**config.mk**
```make
export PLATFORM = ihp-sg13g2
export DESIGN_NAME = elevator_call_dispatcher
export DESIGN_NICKNAME = d
export VERILOG_FILES = /design/src/rtl/elevator_pkg.sv /design/src/rtl/elevator_call_picker.sv /design/src/rtl/elevator_call_dispatcher.sv
export SDC_FILE = /design/constraint.sdc
export NUM_CORES = 1
export LEC_CHECK = 0
export BUFFER_PORTS_ARGS = -buffer_cell sg13g2_buf_4
export CAP_MARGIN = 30
export CORE_UTILIZATION = 33
export CTS_BUF_LIST = sg13g2_buf_8
export DETAILED_ROUTE_END_ITERATION = 10
export PLACE_DENSITY_LB_ADDON = 0.25
export SETUP_SLACK_MARGIN = 0.15
export SLEW_MARGIN = 15
export SYNTH_ARGS = -nofsm -noshare
export SYNTH_HDL_FRONTEND = slang
export SYNTH_SLANG_ARGS = --single-unit
```
**constraint.sdc**
```tcl
create_clock -name clock -period 0.9 [get_ports clock]
set_input_delay 0.18 -clock clock [delete_from_list [all_inputs] [get_ports clock]]
set_output_delay 0.18 -clock clock [all_outputs]
set_load 0.01 [all_outputs]
```
**src/rtl/elevator_pkg.sv**
```systemverilog
`default_nettype none
// ============================================================================
// Package : elevator_pkg
// Brief   : Shared floor constants and dispatcher state encoding.
// Rev     : 1.0
// ============================================================================
package elevator_pkg;

    localparam int NUM_FLOORS = 4;
    localparam int FLOOR_W    = 2;

    typedef enum logic [1:0] {
        IDLE  = 2'd0,
        MOVE  = 2'd1,
        DWELL = 2'd2
    } state_t;

endpackage
`default_nettype wire

```
**src/rtl/elevator_call_picker.sv**
```systemverilog
`default_nettype none
// ============================================================================
// Module : elevator_call_picker
// Brief  : Combinational SCAN search: nearest pending floor in the current
//          direction (current floor included), else reverse direction.
// Rev    : 1.0
// ============================================================================
module elevator_call_picker
    import elevator_pkg::*;
#(
    parameter int NUM_FLOORS = elevator_pkg::NUM_FLOORS,
    parameter int FLOOR_W    = elevator_pkg::FLOOR_W
) (
    input  logic [NUM_FLOORS-1:0] pending,
    input  logic [FLOOR_W-1:0]    floor,
    input  logic                  dir_up,
    output logic                  found,
    output logic [FLOOR_W-1:0]    sel_floor,
    output logic                  new_dir_up
);

    logic                up_hit;
    logic                dn_hit;
    logic [FLOOR_W-1:0]  up_sel;
    logic [FLOOR_W-1:0]  dn_sel;

    // Descending sweep leaves the lowest hit at/above floor; ascending sweep
    // leaves the highest hit at/below floor, i.e. the nearest in each direction.
    always_comb begin
        up_hit = 1'b0;
        up_sel = '0;
        dn_hit = 1'b0;
        dn_sel = '0;
        for (int i = NUM_FLOORS - 1; i >= 0; i--) begin
            if (pending[i] && (FLOOR_W'(i) >= floor)) begin
                up_hit = 1'b1;
                up_sel = FLOOR_W'(i);
            end
        end
        for (int i = 0; i < NUM_FLOORS; i++) begin
            if (pending[i] && (FLOOR_W'(i) <= floor)) begin
                dn_hit = 1'b1;
                dn_sel = FLOOR_W'(i);
            end
        end
    end

    always_comb begin
        found      = up_hit | dn_hit;
        sel_floor  = '0;
        new_dir_up = dir_up;
        if (dir_up) begin
            if (up_hit) begin
                sel_floor = up_sel;
            end else if (dn_hit) begin
                sel_floor  = dn_sel;
                new_dir_up = 1'b0;
            end
        end else begin
            if (dn_hit) begin
                sel_floor = dn_sel;
            end else if (up_hit) begin
                sel_floor  = up_sel;
                new_dir_up = 1'b1;
            end
        end
    end

endmodule
`default_nettype wire

```
**src/rtl/elevator_call_dispatcher.sv**
```systemverilog
`default_nettype none
// ============================================================================
// Module : elevator_call_dispatcher
// Brief  : Latches hall calls, issues SCAN-ordered floor requests, waits for
//          arrival plus a dwell time, then retires and counts each call.
// Rev    : 1.0
// ============================================================================
module elevator_call_dispatcher
    import elevator_pkg::*;
#(
    parameter int NUM_FLOORS   = elevator_pkg::NUM_FLOORS,
    parameter int FLOOR_W      = elevator_pkg::FLOOR_W,
    parameter int DWELL_CYCLES = 3,
    parameter int CNT_W        = 4
) (
    input  logic                  clock,
    input  logic                  reset,
    input  logic [NUM_FLOORS-1:0] call_btn,
    input  logic [FLOOR_W-1:0]    floor,
    input  logic                  stop,
    output logic [FLOOR_W-1:0]    target_floor,
    output logic                  req_valid,
    output logic [NUM_FLOORS-1:0] pending,
    output logic                  dir_up,
    output logic                  busy,
    output logic [CNT_W-1:0]      served_count
);

    localparam int DW_W = (DWELL_CYCLES > 1) ? $clog2(DWELL_CYCLES) : 1;

    state_t                state_q,   state_d;
    logic [FLOOR_W-1:0]    target_q,  target_d;
    logic                  req_q,     req_d;
    logic [NUM_FLOORS-1:0] pending_q, pending_d;
    logic                  dir_up_q,  dir_up_d;
    logic [CNT_W-1:0]      served_q,  served_d;
    logic [DW_W-1:0]       dwell_q,   dwell_d;

    logic                  pick_found;
    logic [FLOOR_W-1:0]    pick_floor;
    logic                  pick_dir_up;

    elevator_call_picker #(
        .NUM_FLOORS (NUM_FLOORS),
        .FLOOR_W    (FLOOR_W)
    ) u_picker (
        .pending    (pending_q),
        .floor      (floor),
        .dir_up     (dir_up_q),
        .found      (pick_found),
        .sel_floor  (pick_floor),
        .new_dir_up (pick_dir_up)
    );

    always_ff @(posedge clock or posedge reset) begin
        if (reset) begin
            state_q   <= IDLE;
            target_q  <= '0;
            req_q     <= 1'b0;
            pending_q <= '0;
            dir_up_q  <= 1'b1;
            served_q  <= '0;
            dwell_q   <= '0;
        end else begin
            state_q   <= state_d;
            target_q  <= target_d;
            req_q     <= req_d;
            pending_q <= pending_d;
            dir_up_q  <= dir_up_d;
            served_q  <= served_d;
            dwell_q   <= dwell_d;
        end
    end

    always_comb begin
        state_d   = state_q;
        target_d  = target_q;
        req_d     = req_q;
        pending_d = pending_q | call_btn;
        dir_up_d  = dir_up_q;
        served_d  = served_q;
        dwell_d   = dwell_q;
        case (state_q)
            IDLE: begin
                if (pick_found) begin
                    target_d = pick_floor;
                    dir_up_d = pick_dir_up;
                    req_d    = 1'b1;
                    state_d  = MOVE;
                end
            end
            MOVE: begin
                if ((floor == target_q) && !stop) begin
                    dwell_d = DW_W'(DWELL_CYCLES - 1);
                    state_d = DWELL;
                end
            end
            DWELL: begin
                if (!stop) begin
                    if (dwell_q != '0) begin
                        dwell_d = dwell_q - DW_W'(1);
                    end else begin
                        // Applied after the OR so a same-cycle press of this floor is dropped.
                        pending_d[target_q] = 1'b0;
                        served_d            = served_q + CNT_W'(1);
                        req_d               = 1'b0;
                        state_d             = IDLE;
                    end
                end
            end
            default: state_d = IDLE;
        endcase
    end

    assign target_floor = target_q;
    assign req_valid    = req_q;
    assign pending      = pending_q;
    assign dir_up       = dir_up_q;
    assign busy         = (state_q != IDLE);
    assign served_count = served_q;

endmodule
`default_nettype wire

```
## Yosys cells after proc, flatten, opt, wreduce, memory -nomap -nowiden

Index checks and enable logic that the tools add are counted.

| storage, ports and cells | value |
|---|---|
| register bits | 16 |
| bits in latches | 0 |
| memory bits (writable) | 0 |
| ROM bits | 0 |
| output and inout bits | 13 |
| logic and storage cells | 92 |
| memories | 0 |

| operators by class | value |
|---|---|
| add/subtract/negate cells | 2 |
| multipliers | 0 |
| div/mod/pow operators | 0 |
| order comparisons | 8 |
| equality and inequality tests | 8 |
| shift-type cells | 0 |
| muxes and demuxes | 42 |
| bitwise logic cells | 6 |
| reduce and logical (&&, ||, !) cells | 19 |

Operators with widths:

| operator | count |
|---|---|
| 2-bit 2-to-1 mux | 17 |
| 1-bit 2-to-1 mux | 18 |
| 4-bit 2-to-1 mux | 3 |
| 4-bit AND reduction | 3 |
| 2-bit inequality test (second input constant) | 5 |
| 1-bit logical AND | 8 |
| 2-bit nonzero test | 4 |
| 2-bit one-hot mux with 3 select lines | 1 |
| 4-bit by 1-bit adder with 4-bit output (second input constant) | 1 |
| 4-bit AND | 1 |
| 1-bit by 2-bit greater-or-equal comparator with 1-bit output (first input constant) | 2 |
| 2-bit less-or-equal comparator (first input constant) | 2 |
| 4-bit inverter | 1 |
| 4-bit bitwise OR | 1 |
| 2-bit one-hot mux with 2 select lines | 1 |
| 2-bit by 3-bit < comparator with 1-bit output (second input constant) | 1 |
| 3-bit AND reduction | 1 |
| 1-bit demux with 2-bit select | 1 |
| 2-bit by 1-bit equality test with 1-bit output (second input constant) | 1 |
| 2-bit equality test | 1 |
| 2-bit equality test (second input constant) | 1 |
| 2-bit by 1-bit greater-or-equal comparator with 1-bit output (second input constant) | 1 |
| 2-bit greater-or-equal comparator (first input constant) | 1 |
| 1-bit by 2-bit less-or-equal comparator with 1-bit output (first input constant) | 1 |
| other kinds (7) | 8 |

## Depth between registers and ports, before layout

Gate-level depths: netlist (run 1).

| logic depth | value |
|---|---|
| word-level depth | 9 |
| mapped depth | 6 |

## Modules after synthesis

From an unflattened synthesis (run 1), not the netlist that was laid out.

| second synthesis, totals | value |
|---|---|
| cell total of the unflattened synthesis | 105 |
| area total of the unflattened synthesis | 1649.3 µm² |

By module, submodules not included:

| module | times used | cells an instance | area an instance (µm²) | sequential area each (µm²) |
|---|---|---|---|---|
| elevator_call_dispatcher | 1 | 71 | 1326.3 | 783.8 |
| elevator_call_picker | 1 | 34 | 322.9 | 0.0 |

## Worst setup path before layout (run 1)

No wires, ideal clock.

| path | value |
|---|---|
| path type | register to register |
| from | register state_q[0] |
| to | register served_q[3], in the netlist served_count[3] |
| library setup time | 123 ps |
| arrival time | 779 ps |
| data required time | 777 ps |
| slack | -2 ps |
| stages on the path, launching flop included | 5 |
| clock period less this slack | 902 ps |
| path through | dfrbpq_1 > or3_2 > nor3_2 > nand4_1 > xnor2_1 |

| between the ends | value |
|---|---|
| longest elaborated chain between the ends | 2 |

Ends and longest elaborated chain:

| element | line | source |
|---|---|---|
| from (decl) | elevator_call_dispatcher.sv:31 | `state_t state_q, state_d;` |
| from (signal assigned) | elevator_call_dispatcher.sv:65 | `state_q <= state_d;` |
| 2-bit equality test | elevator_call_dispatcher.sv:83 | `case (state_q)` |
| 3-bit AND reduction (no line) | -- |  |
| to (signal assigned) | elevator_call_dispatcher.sv:70 | `served_q <= served_d;` |
| to (decl) | elevator_call_dispatcher.sv:36 | `logic [CNT_W-1:0] served_q, served_d;` |

No other way between the ends.
A chain may end at the register's enable or synchronous reset.

## Worst setup path in the final report (run 1)

| path | value |
|---|---|
| from | register dwell_q[0] |
| to | register pending_q[2], in the netlist pending[2] |

| between the ends | value |
|---|---|
| longest elaborated chain between the ends | 4 |

Ends and longest elaborated chain:

| element | line | source |
|---|---|---|
| from (decl) | elevator_call_dispatcher.sv:37 | `logic [DW_W-1:0] dwell_q, dwell_d;` |
| from (signal assigned) | elevator_call_dispatcher.sv:71 | `dwell_q <= dwell_d;` |
| 2-bit nonzero test | elevator_call_dispatcher.sv:100 | `if (dwell_q != '0) begin` |
| 4-bit 2-to-1 mux | elevator_call_dispatcher.sv:100 |  |
| 4-bit 2-to-1 mux | elevator_call_dispatcher.sv:99 | `if (!stop) begin` |
| 4-bit 2-to-1 mux | elevator_call_dispatcher.sv:83 |  |
| via pending_d[2] | elevator_call_dispatcher.sv:34 | `logic [NUM_FLOORS-1:0] pending_q, pending_d;` |
| to (signal assigned) | elevator_call_dispatcher.sv:68 | `pending_q <= pending_d;` |
| to (decl) | elevator_call_dispatcher.sv:34 |  |

The timed path passes the listed nets, and every way through them passes these cells.

==> summary.md, run 1 <==
| Metric | Value |
|---|---|
| Run status | `finished, violations left` |
| Failing checks | `negative setup slack` |
| Placeable Area | `0.00438 sq mm` |
| Final Wtd Congestion | `0.461` |
| Clk slew on worst S/H paths | `0.02 ns` |
| ANT cells | `0` |
| Commonest cells after routing, fill and taps aside | `buf_4 (19), buf_1 (18), inv_1 (14)` |
| Avg WL per Cell | `20.6 microns` |
| Leak | `roughly 140 nW` |
| CTS tree | `built` |
| Syn Inst Count | `between 90 and 100` |
| Final setup violation count | `5` |
| Iter 0 DRT Violations | `20` |
| CTS Buf Count | `5` |
| Ports | `22` |
| Count of input and output buffers | `21` |
| RSZ-0062 raised after global routing | `true` |
| Area delta synth->final | `54.9%` |
| Placed Cells | `140` |
| Final Hold Vio Count | `0` |
| Wirelength, routed | `between 3000 and 4000 microns` |
| Final Cell Area | `0.00240 sq mm` |
| Fin Clk Skew | `about 0.0020 ns` |
| Overflow left after global routing | `0` |
| Crit end category | `flop` |
| # Taps | `0` |
| Syn nets | `108` |
| Bufs on Longest Clock Path | `2` |
| Worst Hold Class | `in2reg` |
| Via-per-instance ratio | `5.19` |
| Worst-Skew Late Latency | `between 0.1 and 0.15 ns` |
| Predominant post-synthesis flop cell | `dfrbpq_1` |
| Mapped Area | `0.00155 sq mm` |
| Fin crit period | `0.933 ns` |
| Max-capacitance violation count | `0` |
| Crit path kind | `reg2reg` |
| Number of core rows | `17` |
| Placed cell area | `~0.0020 sq mm` |
| Pins over their fanout limit | `0` |
| Max Freq | `1070 MHz` |
| Final non-filler cell total | `~160` |
| First-pass GRT wire length | `5320 microns` |
| Hpwl dp | `2400 microns` |
| Setup TNS | `-0.0730 ns` |
| Clock sinks | `16` |
| Remaining antenna violation count | `0` |
| Max Slew Vio Count | `0` |
| Sequential share of the synthesized area | `around half` |
| Drc violations | `0` |
| Layout Utilization | `a little over half` |
| Initial core utilization | `35.3%` |
| Synth cell types | `22` |
| Largest net degree at the start of global routing | `9` |
| DP Worst Slack | `-0.0844 ns` |
| Die width | `103 microns` |
| Number of global-route vias before repair | `around 910` |
| Top-area cell type share of the netlist area | `50.7%` |
| Area leader, netlist | `dfrbpq_1` |
| Worst Path Required | `0.91 ns` |
| Critical path arrival | `0.94 ns` |
| Share of cells above drive strength 1 | `43.3%` |
| Element type at the critical path start | `flop` |
| Top fanout value on the critical path | `5` |
| First-pass iteration count of the detailed router | `4` |
| Headroom to the max-slew limit | `between 90% and 100%` |
| Final nets | `between 150 and 200` |
| Total die area | `0.0107 sq mm` |
| Hold_buf cts | `0` |
| Tot GR Track Use | `4.62%` |
| Maximum vdd drop | `8.52 mV` |
| Synth Register Bits | `16` |
| Vias | `815` |
| Initial antenna violation count | `0` |
| CTS H-tree lvls | `2` |
| Syn_area_per_cell | `15.6 sq um` |
| P per Cell Area | `roughly 1100 mW/mm^2` |
| Final worst path period share | `104%` |
| Die height | `103 microns` |
| Fillers | `259` |
| Yosys warnings | `1` |
| Fin worst setup slack | `-0.0331 ns` |
| Slew @ Worst Pin | `0.174 ns` |
| Most common cell after layout, fill and taps aside | `buf_4` |
| Clock root buffer | `buf_8` |
| Largest cells by area after synthesis | `dfrbpq_1 (51%), inv_1 (4.9%), a22oi_1 (4.9%)` |
## cells in the mapped netlist (3+ instances only)
cell      count
xnor2_1       3
o21ai_1       6
or2_1         3
a21oi_1       7
inv_1        14
nand3_1       4
dfrbpq_1     16
nor3_1        3
a22oi_1       7
nor2b_1       4
nor2_1       10
xor2_1        3
nand2_1       5
nand2b_1      4
## area by class of cell
cell class / instances / area, sq um / share of cell area, %
multi-input cells: 67 / 738 / 30.8
repair buffers: 53 / 653 / 27.3
clock inverters: 2 / 10.9 / 0.455
flip-flops and latches: 16 / 795 / 33.2
inverters: 14 / 79.8 / 3.33
clock buffers: 5 / 118 / 4.92
## state kept, by name, summed over array words and instances (netlist names)
name,flops
dwell_q,2
dir_up,1
state_q,2
served_count,4
req_valid,1
pending,4
target_floor,2
## stage by stage
stage	hold WS, ns	power [W]
after CTS	0.217	0.00253
after global routing	0.224	0.00278
after global placement	0.279	0.00184
after floorplan	0.286	0.00155
after detailed placement	0.282	0.00185
final	0.224	0.00263
## timing repair
action	4_1_cts	5_1_grt
pin swaps	12	15
resized for setup	19	14
gates cloned	0	0
setup buffers	5	5
setup endpoints to repair	18	20
## per-layer routing
layer	vias to the layer above	track usage [%]	wire length, microns
Metal3	9	7.37	1390
Metal5	-	0	0
Metal1	465	-	-
Metal2	341	11.7	1790
Metal4	0	0	44
## path summary, 6_finish.rpt
| check | start | endpoint | slack (ns) | depth (start not counted) |
|---|---|---|---|---|
| min in group asynchronous | reset | target_floor[0] | 0.29 | 2 |
| setup reg to reg | dwell_q[0] | pending[2] | -0.03 | 5 |
| hold reg to reg | served_count[3] | served_count[3] | 0.28 | 1 |
| hold / removal | call_btn[1] | pending[1] | 0.22 | 3 |
| max in group asynchronous | reset | pending[3] | 0.40 | 3 |
| setup / recovery | dwell_q[0] | pending[2] | -0.03 | 5 |
## critical path, stage by stage (launching register included)
cell and delay [ns]:
dfrbpq_1 0.17, or3_2 0.19, nor3_2 0.16, buf_1 0.11, nor2b_2 0.12, a22oi_1 0.06
## power by group
group / total [W] / internal (W) / switching [W]
Sequential: 0.00123 / 0.00115 / 0.0000801
Clock: 0.000609 / 0.000414 / 0.000195
Combinational: 0.000790 / 0.000441 / 0.000349
## logic make-up (layout without fill, tap and decap cells)
| group | count (synthesis) | in the layout | share of synthesized area [%] |
|---|---|---|---|
| buffers and inverters | 16 | 74 | 6.81 |
| flip-flops | 16 | 16 | 50.7 |
| XOR/XNOR | 6 | 6 | 5.63 |
| AND/OR/NAND/NOR | 39 | 39 | 22.5 |
| AO/OA/AOI/OAI | 22 | 22 | 14.3 |
No activity file was read; power rests on OpenSTA's default activity.
==> run 2: changes to the inputs <==
--- a/config.mk
+++ b/config.mk
@@ -5,11 +5,13 @@
 export SDC_FILE = /design/constraint.sdc
 export NUM_CORES = 1
 export LEC_CHECK = 0
+export ABC_AREA = 1
 export BUFFER_PORTS_ARGS = -buffer_cell sg13g2_buf_4
 export CAP_MARGIN = 30
-export CORE_UTILIZATION = 33
+export CORE_AREA = 18 18 81 84
 export CTS_BUF_LIST = sg13g2_buf_8
 export DETAILED_ROUTE_END_ITERATION = 10
+export DIE_AREA = 0 0 99 102
 export PLACE_DENSITY_LB_ADDON = 0.25
 export SETUP_SLACK_MARGIN = 0.15
 export SLEW_MARGIN = 15
==> run 2 against run 1 <==
The run now ends clean. Clock skew barely moved. Design area unchanged. Count of clock-buffer cells in the layout is the same. Final cell count up 8.9%. Worst hold slack got worse by 0.0019 ns. Non-clock buffer count fell by 1. Maximum frequency grew 11%. Total power rose by 1.1%. Global-route usage increased by 0.51 points. Critical path depth up 2. Die area decreased by 5.6%.
==> summary.md, run 2 <==
| Metric | Value |
|---|---|
| Run status | `finished, final reports clean (was finished, violations left)` |
| Count leader, synth | `nand2_1 (was dfrbpq_1)` |
| Clk slew on worst S/H paths | `0.03 ns (was 0.02 ns)` |
| Slew @ Worst Pin | `0.138 ns (was 0.174 ns)` |
| Fillers | `228 (was 259)` |
| Sequential share of the synthesized area | `49.7% (was 50.7%)` |
| Most common cell after layout, fill and taps aside | `buf_1 (was buf_4)` |
| P_sw | `0.000701 W (was 0.000624 W)` |
| Clk pwr share | `23.6% (was 23.2%)` |
| Tot GR Track Use | `5.13% (was 4.62%)` |
| Iter 0 DRT Violations | `65 (was 20)` |
| Reg-to-Reg End | `served_count[3] (was pending[2])` |
| RSZ-0062 raised after global routing | `true (unchanged)` |
| Count of input and output buffers | `21 (unchanged)` |
| Final setup violation count | `0 (was 5)` |
| Avg WL per Cell | `20.9 microns (was 20.6 microns)` |
| Largest cells by area after synthesis | `dfrbpq_1 (50%), nand2_1 (14%), inv_1 (5.2%) (was dfrbpq_1 (51%), inv_1 (4.9%), a22oi_1 (4.9%))` |
| Max Slew Vio Count | `0 (unchanged)` |
| Yosys warnings | `1 (unchanged)` |
| Critical path arrival | `0.86 ns (was 0.94 ns)` |
| Die height | `102 microns (was 103 microns)` |
| Global routing's busiest layer | `Metal2 (unchanged)` |
| Reg-to-reg slack, setup | `0.06 ns (was -0.03 ns)` |
| Bufs on Longest Clock Path | `2 (unchanged)` |
| Vias | `893 (was 815)` |
| CP endpoint | `served_count[3] (was pending[2])` |
| Critical R2R Launch | `dwell_q[0] (unchanged)` |
| CTS Buf Count | `5 (unchanged)` |
| Syn Inst Count | `111 (was 99)` |
| Ports | `22 (unchanged)` |
| First-pass iteration count of the detailed router | `4 (unchanged)` |
| Seq pwr share | `46.9% (was 46.7%)` |
| Synth Register Bits | `16 (unchanged)` |
| Metal2 Use GR | `14.5% (was 11.7%)` |
| Element type at the critical path start | `flop (unchanged)` |
| Clock root buffer | `buf_8 (unchanged)` |
| Initial antenna violation count | `0 (unchanged)` |
| Metal2 wire length | `2170 microns (was 1790 microns)` |
| Placeable Area | `0.00401 sq mm (was 0.00438 sq mm)` |
| Final Hold Vio Count | `0 (unchanged)` |
| # Taps | `0 (unchanged)` |
| Worst Path Required | `0.92 ns (was 0.91 ns)` |
| Worst Setup SP | `dwell_q[0] (unchanged)` |
| Syn_area_per_cell | `14.2 sq um (was 15.6 sq um)` |
| Area delta synth->final | `51.7% (was 54.9%)` |
| Fin Clk Skew | `0.00200 ns (was 0.00203 ns)` |
| Switching Fraction | `26.4% (was 23.8%)` |
| Crit end category | `flop (unchanged)` |
| First-pass GRT wire length | `5540 microns (was 5320 microns)` |
| Routed wl Metal4 | `103 microns (was 44 microns)` |
| Fin crit period | `0.843 ns (was 0.933 ns)` |
| Top fanout value on the critical path | `2 (was 5)` |
| Logic pwr share | `29.4% (was 30.1%)` |
| Metal4 Usage GRT | `0% (unchanged)` |
| Overflow left after global routing | `0 (unchanged)` |
| Power consumption | `0.00265 W (was 0.00263 W)` |
| Remaining antenna violation count | `0 (unchanged)` |
| Commonest cells after routing, fill and taps aside | `buf_1 (24), buf_4 (21), nand2_1 (18) (was buf_4 (19), buf_1 (18), inv_1 (14))` |
| Metal3 Track Usage GR | `6.84% (was 7.37%)` |
| Syn nets | `120 (was 108)` |
| Leak | `116 nW (was 141 nW)` |
| Number of core rows | `17 (unchanged)` |
| Number of global-route vias before repair | `892 (was 911)` |
| Largest net degree at the start of global routing | `8 (was 9)` |
| Top-area cell type share of the netlist area | `49.7% (was 50.7%)` |
| Headroom to the max-slew limit | `94.5% (was 93.0%)` |
| Crit path kind | `reg2reg (unchanged)` |
| Share of cells above drive strength 1 | `46.2% (was 43.3%)` |
| DR WL Metal3 | `1300 microns (was 1390 microns)` |
| Max Freq | `1190 MHz (was 1070 MHz)` |
| R2R depth | `7 (was 5)` |
| ANT cells | `0 (unchanged)` |
| Wirelength, routed | `3580 microns (was 3230 microns)` |
| Worst-Skew Late Latency | `0.14 ns (about the same)` |
| Die width | `99 microns (was 103 microns)` |
| Max-capacitance violation count | `0 (unchanged)` |
| Maximum vdd drop | `17.6 mV (was 8.52 mV)` |
| Worst Hold Class | `in2reg (unchanged)` |
| CTS H-tree lvls | `2 (unchanged)` |
| Initial core utilization | `39.4% (was 35.3%)` |
| Final nets | `179 (was 166)` |
| Via-per-instance ratio | `5.22 (was 5.19)` |
| Area leader, netlist | `dfrbpq_1 (unchanged)` |
| Final Wtd Congestion | `0.455 (was 0.461)` |
| Drc violations | `0 (unchanged)` |
| Pins over their fanout limit | `0 (unchanged)` |
| Power Internal | `0.00195 W (was 0.00200 W)` |
| Clock sinks | `16 (unchanged)` |
| Most instantiated cells after synthesis | `nand2_1 (30), dfrbpq_1 (16), inv_1 (15), nor2_1 (11), a21oi_1 (7) (was dfrbpq_1 (16), inv_1 (14), nor2_1 (10), a21oi_1 (7), a22oi_1 (7))` |
| P per Cell Area | `1110 mW/mm^2 (was 1100 mW/mm^2)` |
| Hold_buf cts | `0 (unchanged)` |
| Synth cell types | `18 (was 22)` |
| Setup TNS | `0 ns (was -0.0730 ns)` |
| Final worst path period share | `93.7% (was 104%)` |
| Predominant post-synthesis flop cell | `dfrbpq_1 (unchanged)` |
| Total die area | `0.0101 sq mm (was 0.0107 sq mm)` |
| Mapped Area | `0.00158 sq mm (was 0.00155 sq mm)` |
| Hpwl dp | `2470 microns (was 2400 microns)` |
| CTS tree | `built (unchanged)` |
-- run 2: area by class of cell --
| class | instances | area [sq um] | area share (%) |
|---|---|---|---|
| clock buffer | 5 | 118 | 4.92 |
| sequential | 16 | 800 | 33.4 |
| timing repair buffer | 52 | 557 | 23.3 |
| clock inverter | 3 | 16.3 | 0.682 |
| inverter | 18 | 132 | 5.53 |
| multi-input combinational | 77 | 771 | 32.2 |
-- run 2: kinds of logic (layout without fill, tap and decap cells) --
logic type	after synthesis	after routing	share of synthesized area (%)
buf+inv	18	78	7.24
xor+xnor	5	5	4.60
compound gates	15	15	9.42
flops	16	16	49.7
simple gates	57	57	29.1
-- run 2: how the worst min path moves through the flow --
stage | cells past startpoint | slack (ns) | endpoint | from
floorplan | 2 | 0.28 | dir_up | dir_up
global placement | 1 | 0.28 | served_count[3] | served_count[3]
detailed placement | 1 | 0.28 | served_count[3] | served_count[3]
CTS | 3 | 0.22 | pending[3] | call_btn[3]
global route | 3 | 0.22 | pending[3] | call_btn[3]
finish | 3 | 0.22 | pending[3] | call_btn[3]
-- run 2: through the flow --
stage	setup slack [ns]	std cells	instance area, sq um	hold slack (ns)	utilization [%]
final	0.0570	171	2400	0.223	59.7
after global routing	0.000327	171	2400	0.219	59.7
after global placement	-0.0382	142	2010	0.276	50.1
after detailed placement	-0.0606	142	2010	0.283	50.1
after CTS	0.0674	165	2310	0.215	57.7
after floorplan	0.0489	111	1630	0.282	-
-- run 2: what timing repair did --
item                                   CTS  global route
resized for setup                       16            12
endpoints found under the hold margin    0             0
pin swaps                                7             8
setup endpoints to repair               18            17
setup buffers                           15             6
-- run 2: layer usage --
layer,up-vias,part of all wire (%)
Metal1,477,-
Metal2,397,61
Metal3,19,36
Metal4,0,2.9
Metal5,-,0
-- run 2: power groups by stage --
| stage | clock (W) | combinational [W] | sequential, W |
|---|---|---|---|
| global route | 0.000678 | 0.000856 | 0.00126 |
| detailed placement | 0 | 0.000603 | 0.00124 |
| finish | 0.000627 | 0.000782 | 0.00125 |
| CTS | 0.000635 | 0.000688 | 0.00123 |
| global placement | 0 | 0.000588 | 0.00124 |
| floorplan | 0 | 0.000326 | 0.00126 |
-- run 2: worst max-delay path: stages, from the launching register on --
cell,delay (ns)
dfrbpq_2,0.19
inv_4,0.03
nand3_1,0.12
nor2_2,0.10
nand2_2,0.06
nor2b_2,0.08
nand2_2,0.06
xnor2_1,0.09
==> run 3: changes to the inputs <==
--- a/config.mk
+++ b/config.mk
@@ -17,4 +17,5 @@
 export SLEW_MARGIN = 15
 export SYNTH_ARGS = -nofsm -noshare
 export SYNTH_HDL_FRONTEND = slang
+export SYNTH_HIERARCHICAL = 1
 export SYNTH_SLANG_ARGS = --single-unit
==> run 3 against run 2 <==
Utilization increased by 6.3 points. Synthesized area is 4.8% higher. Critical endpoint is now dir_up. Wire length increased by 10%. Register-to-register slack worse by 0.07 ns. Clock skew up 0.0011 ns. The run now ends with negative setup slack unresolved. Highest routed layer unchanged. Via count grew 11%. Final cell count increased by 12%. Clock power increased by 3.3%. Non-clock buffer count up 16.
==> summary.md, run 3 <==
| Metric | Value |
|---|---|
| Synth Register Bits | `16 (unchanged)` |
| Clock root buffer | `buf_8 (unchanged)` |
| Final non-filler cell total | `191 (was 171)` |
| Remaining antenna violation count | `0 (unchanged)` |
| Final Cell Area | `0.00265 sq mm (was 0.00240 sq mm)` |
| Final Wtd Congestion | `0.470 (was 0.455)` |
| Max-capacitance violation count | `0 (unchanged)` |
| Critical path arrival | `0.91 ns (was 0.86 ns)` |
| CTS H-tree lvls | `2 (unchanged)` |
| ANT cells | `0 (unchanged)` |
| Area delta synth->final | `60.1% (was 51.7%)` |
| Most common cell on crit path | `nand2_2 (unchanged)` |
| Count leader, synth | `nand2_1 (unchanged)` |
| Top-area cell type share of the netlist area | `47.4% (was 49.7%)` |
| Total die area | `0.0101 sq mm (unchanged)` |
| Worst Path Required | `0.90 ns (was 0.92 ns)` |
| Fin crit period | `0.910 ns (was 0.843 ns)` |
| Worst path slowest cell | `dfrbpq_2 (unchanged)` |
| DR WL Metal3 | `1290 microns (was 1300 microns)` |
| Number of global-route vias before repair | `922 (was 892)` |
| Run status | `finished, violations left (was finished, final reports clean)` |
| Max Freq | `1100 MHz (was 1190 MHz)` |
| Area leader, netlist | `dfrbpq_1 (unchanged)` |
| Number of core rows | `17 (unchanged)` |
| Iter 0 DRT Violations | `44 (was 65)` |
| Yosys warnings | `4 (was 1)` |
| Syn nets | `125 (was 120)` |
| Sequential share of the synthesized area | `47.4% (was 49.7%)` |
| Overflow left after global routing | `0 (unchanged)` |
| Clk slew on worst S/H paths | `0.03 ns (about the same)` |
| CTS Buf Count | `5 (unchanged)` |
| Wirelength, routed | `3950 microns (was 3580 microns)` |
| Avg WL per Cell | `20.7 microns (was 20.9 microns)` |
| Headroom to the max-slew limit | `91.3% (was 94.5%)` |
| Largest cells by area after synthesis | `dfrbpq_1 (47%), nand2_1 (11%), nor2_1 (6.6%) (was dfrbpq_1 (50%), nand2_1 (14%), inv_1 (5.2%))` |
| Placeable Area | `0.00401 sq mm (unchanged)` |
| Element type at the critical path start | `flop (unchanged)` |
| Max layer used | `Metal4 (unchanged)` |
| Worst Hold Class | `in2reg (unchanged)` |
| Die width | `99 microns (unchanged)` |
| Final setup violation count | `2 (was 0)` |
| Leak | `108 nW (was 116 nW)` |
| Fillers | `204 (was 228)` |
| Share of cells above drive strength 1 | `49.7% (was 46.2%)` |
| Crit end category | `flop (unchanged)` |
| Tot GR Track Use | `5.62% (was 5.13%)` |
| P per Cell Area | `1130 mW/mm^2 (was 1110 mW/mm^2)` |
| Die height | `102 microns (unchanged)` |
| Predominant post-synthesis flop cell | `dfrbpq_1 (unchanged)` |
| Commonest cells after routing, fill and taps aside | `buf_1 (34), buf_4 (22), nand2_2 (17) (was buf_1 (24), buf_4 (21), nand2_1 (18))` |
| CTS tree | `built (unchanged)` |
| Largest net degree at the start of global routing | `9 (was 8)` |
| Pins over their fanout limit | `0 (unchanged)` |
| Bufs on Longest Clock Path | `2 (unchanged)` |
| Clock sinks | `16 (unchanged)` |
| Fin worst setup slack | `-0.00979 ns (was 0.0570 ns)` |
| Final nets | `199 (was 179)` |
| Final Hold Vio Count | `0 (unchanged)` |
| Crit-path cells | `nand2_2 > nor2b_2 > nand2_2 > or2_1 > nand3_1 > buf_4 > nand2_2 > o21ai_1 (was inv_4 > nand3_1 > nor2_2 > nand2_2 > nor2b_2 > nand2_2 > xnor2_1)` |
| Drc violations | `0 (unchanged)` |
| Vias | `992 (was 893)` |
| Initial core utilization | `41.3% (was 39.4%)` |
| Slew @ Worst Pin | `0.218 ns (was 0.138 ns)` |
| DP Worst Slack | `-0.220 ns (was -0.0606 ns)` |
| Buf/Inv on CP | `1 (unchanged)` |
| Failing checks | `negative setup slack` |
| Reg-to-reg slack, setup | `-0.01 ns (was 0.06 ns)` |
| Crit-path max cell delay | `0.21 ns (was 0.19 ns)` |
| Metal2 wire length | `2550 microns (was 2170 microns)` |
| Maximum vdd drop | `8.80 mV (was 17.6 mV)` |
| Hold_buf cts | `0 (unchanged)` |
| Placed Cells | `156 (was 142)` |
| Worst-Skew Late Latency | `0.14 ns (about the same)` |
| # Taps | `0 (unchanged)` |
| Kind of cell adding the most delay to the critical path | `simple AND/OR/NAND/NOR gates (unchanged)` |
| Top fanout value on the critical path | `8 (was 2)` |
| Most common cell after layout, fill and taps aside | `buf_1 (unchanged)` |
| Hpwl dp | `2700 microns (was 2470 microns)` |
| Fin Clk Skew | `0.00313 ns (was 0.00200 ns)` |
| Mapped Area | `0.00165 sq mm (was 0.00158 sq mm)` |
| Count of input and output buffers | `21 (unchanged)` |
| Syn_area_per_cell | `14.3 sq um (was 14.2 sq um)` |
| Placed cell area | `0.00214 sq mm (was 0.00201 sq mm)` |
| First-pass iteration count of the detailed router | `4 (unchanged)` |
| Crit path kind | `reg2reg (unchanged)` |
| RSZ-0062 raised after global routing | `true (unchanged)` |
| Via-per-instance ratio | `5.19 (was 5.22)` |
| Syn Inst Count | `116 (was 111)` |
| Final worst path period share | `101% (was 93.7%)` |
| Initial antenna violation count | `0 (unchanged)` |
| Routed wl Metal4 | `115 microns (was 103 microns)` |
| Most instantiated cells after synthesis | `nand2_1 (25), dfrbpq_1 (16), nor2_1 (15), a21oi_1 (11), inv_1 (10) (was nand2_1 (30), dfrbpq_1 (16), inv_1 (15), nor2_1 (11), a21oi_1 (7))` |
| Synth cell types | `22 (was 18)` |
| Max Slew Vio Count | `0 (unchanged)` |
| First-pass GRT wire length | `5910 microns (was 5540 microns)` |
| Ports | `22 (unchanged)` |
[run 3: logic make-up (layout without fill, tap and decap cells)]
logic type,after synthesis,count (layout),share of synthesized area [%]
and+or+nand+nor,63,63,31.8
AOI/OAI and AO/OA,16,16,9.32
muxes,1,1,1.21
buffers and inverters,16,91,6.80
DFF,16,16,47.4
xor gates and xnor gates,4,4,3.51
[run 3: cell type report]
cell class | count | area, sq um | share of cell area, %
clock buffer | 5 | 118 | 4.45
sequential | 16 | 800 | 30.2
multi-input combinational | 84 | 862 | 32.5
timing repair buffer | 68 | 733 | 27.7
inverter | 15 | 120 | 4.52
clock inverter | 3 | 16.3 | 0.616
[run 3: through the flow]
stage | hold WS (ns) | utilization, % | setup TNS, ns | power, W
2_1_floorplan | 0.268 | - | 0 | 0.00171
3_3_place_gp | 0.279 | 53.3 | -0.681 | 0.00197
3_5_place_dp | 0.298 | 53.3 | -0.980 | 0.00199
4_1_cts | 0.234 | 61.6 | 0 | 0.00279
5_1_grt | 0.232 | 66.1 | -0.376 | 0.00315
6_report | 0.236 | 66.1 | -0.0132 | 0.00299
[run 3: where the power goes]
group / internal [W] / total, W / switching [W]
registers: 0.00121 / 0.00134 / 0.000128
clock network: 0.000419 / 0.000648 / 0.000229
logic: 0.000515 / 0.00101 / 0.000495
[run 3: what timing repair did]
action	4_1_cts	5_1_grt
endpoints found under the setup margin	16	20
pin swaps	11	7
gates resized for setup	16	22
setup buffers	15	12
hold endpoints to repair	0	0
[run 3: worst paths after layout]
check	from	to	depth (start not counted)
worst max-delay path	pending[2]	dir_up	8
max in group asynchronous	reset	dir_up	3
worst max register to register	pending[2]	dir_up	8
worst min register to register	req_valid	req_valid	2
min in group asynchronous	reset	req_valid	2
worst min-delay path	call_btn[0]	pending[0]	3
[run 3: worst reg2reg max path, stage by stage, from the launching register on]
cell      delay (ns)
dfrbpq_2        0.21
nand2_2         0.04
nor2b_2         0.11
nand2_2         0.05
or2_1           0.11
nand3_1         0.04
buf_4           0.11
nand2_2         0.05
o21ai_1         0.05
[run 3: routing by layer]
metal   vias to the layer above  GRT usage [%]
Metal1                      522              -
Metal2                      447           17.3
Metal3                       23           6.35
Metal4                        0              0
Metal5                        -              0
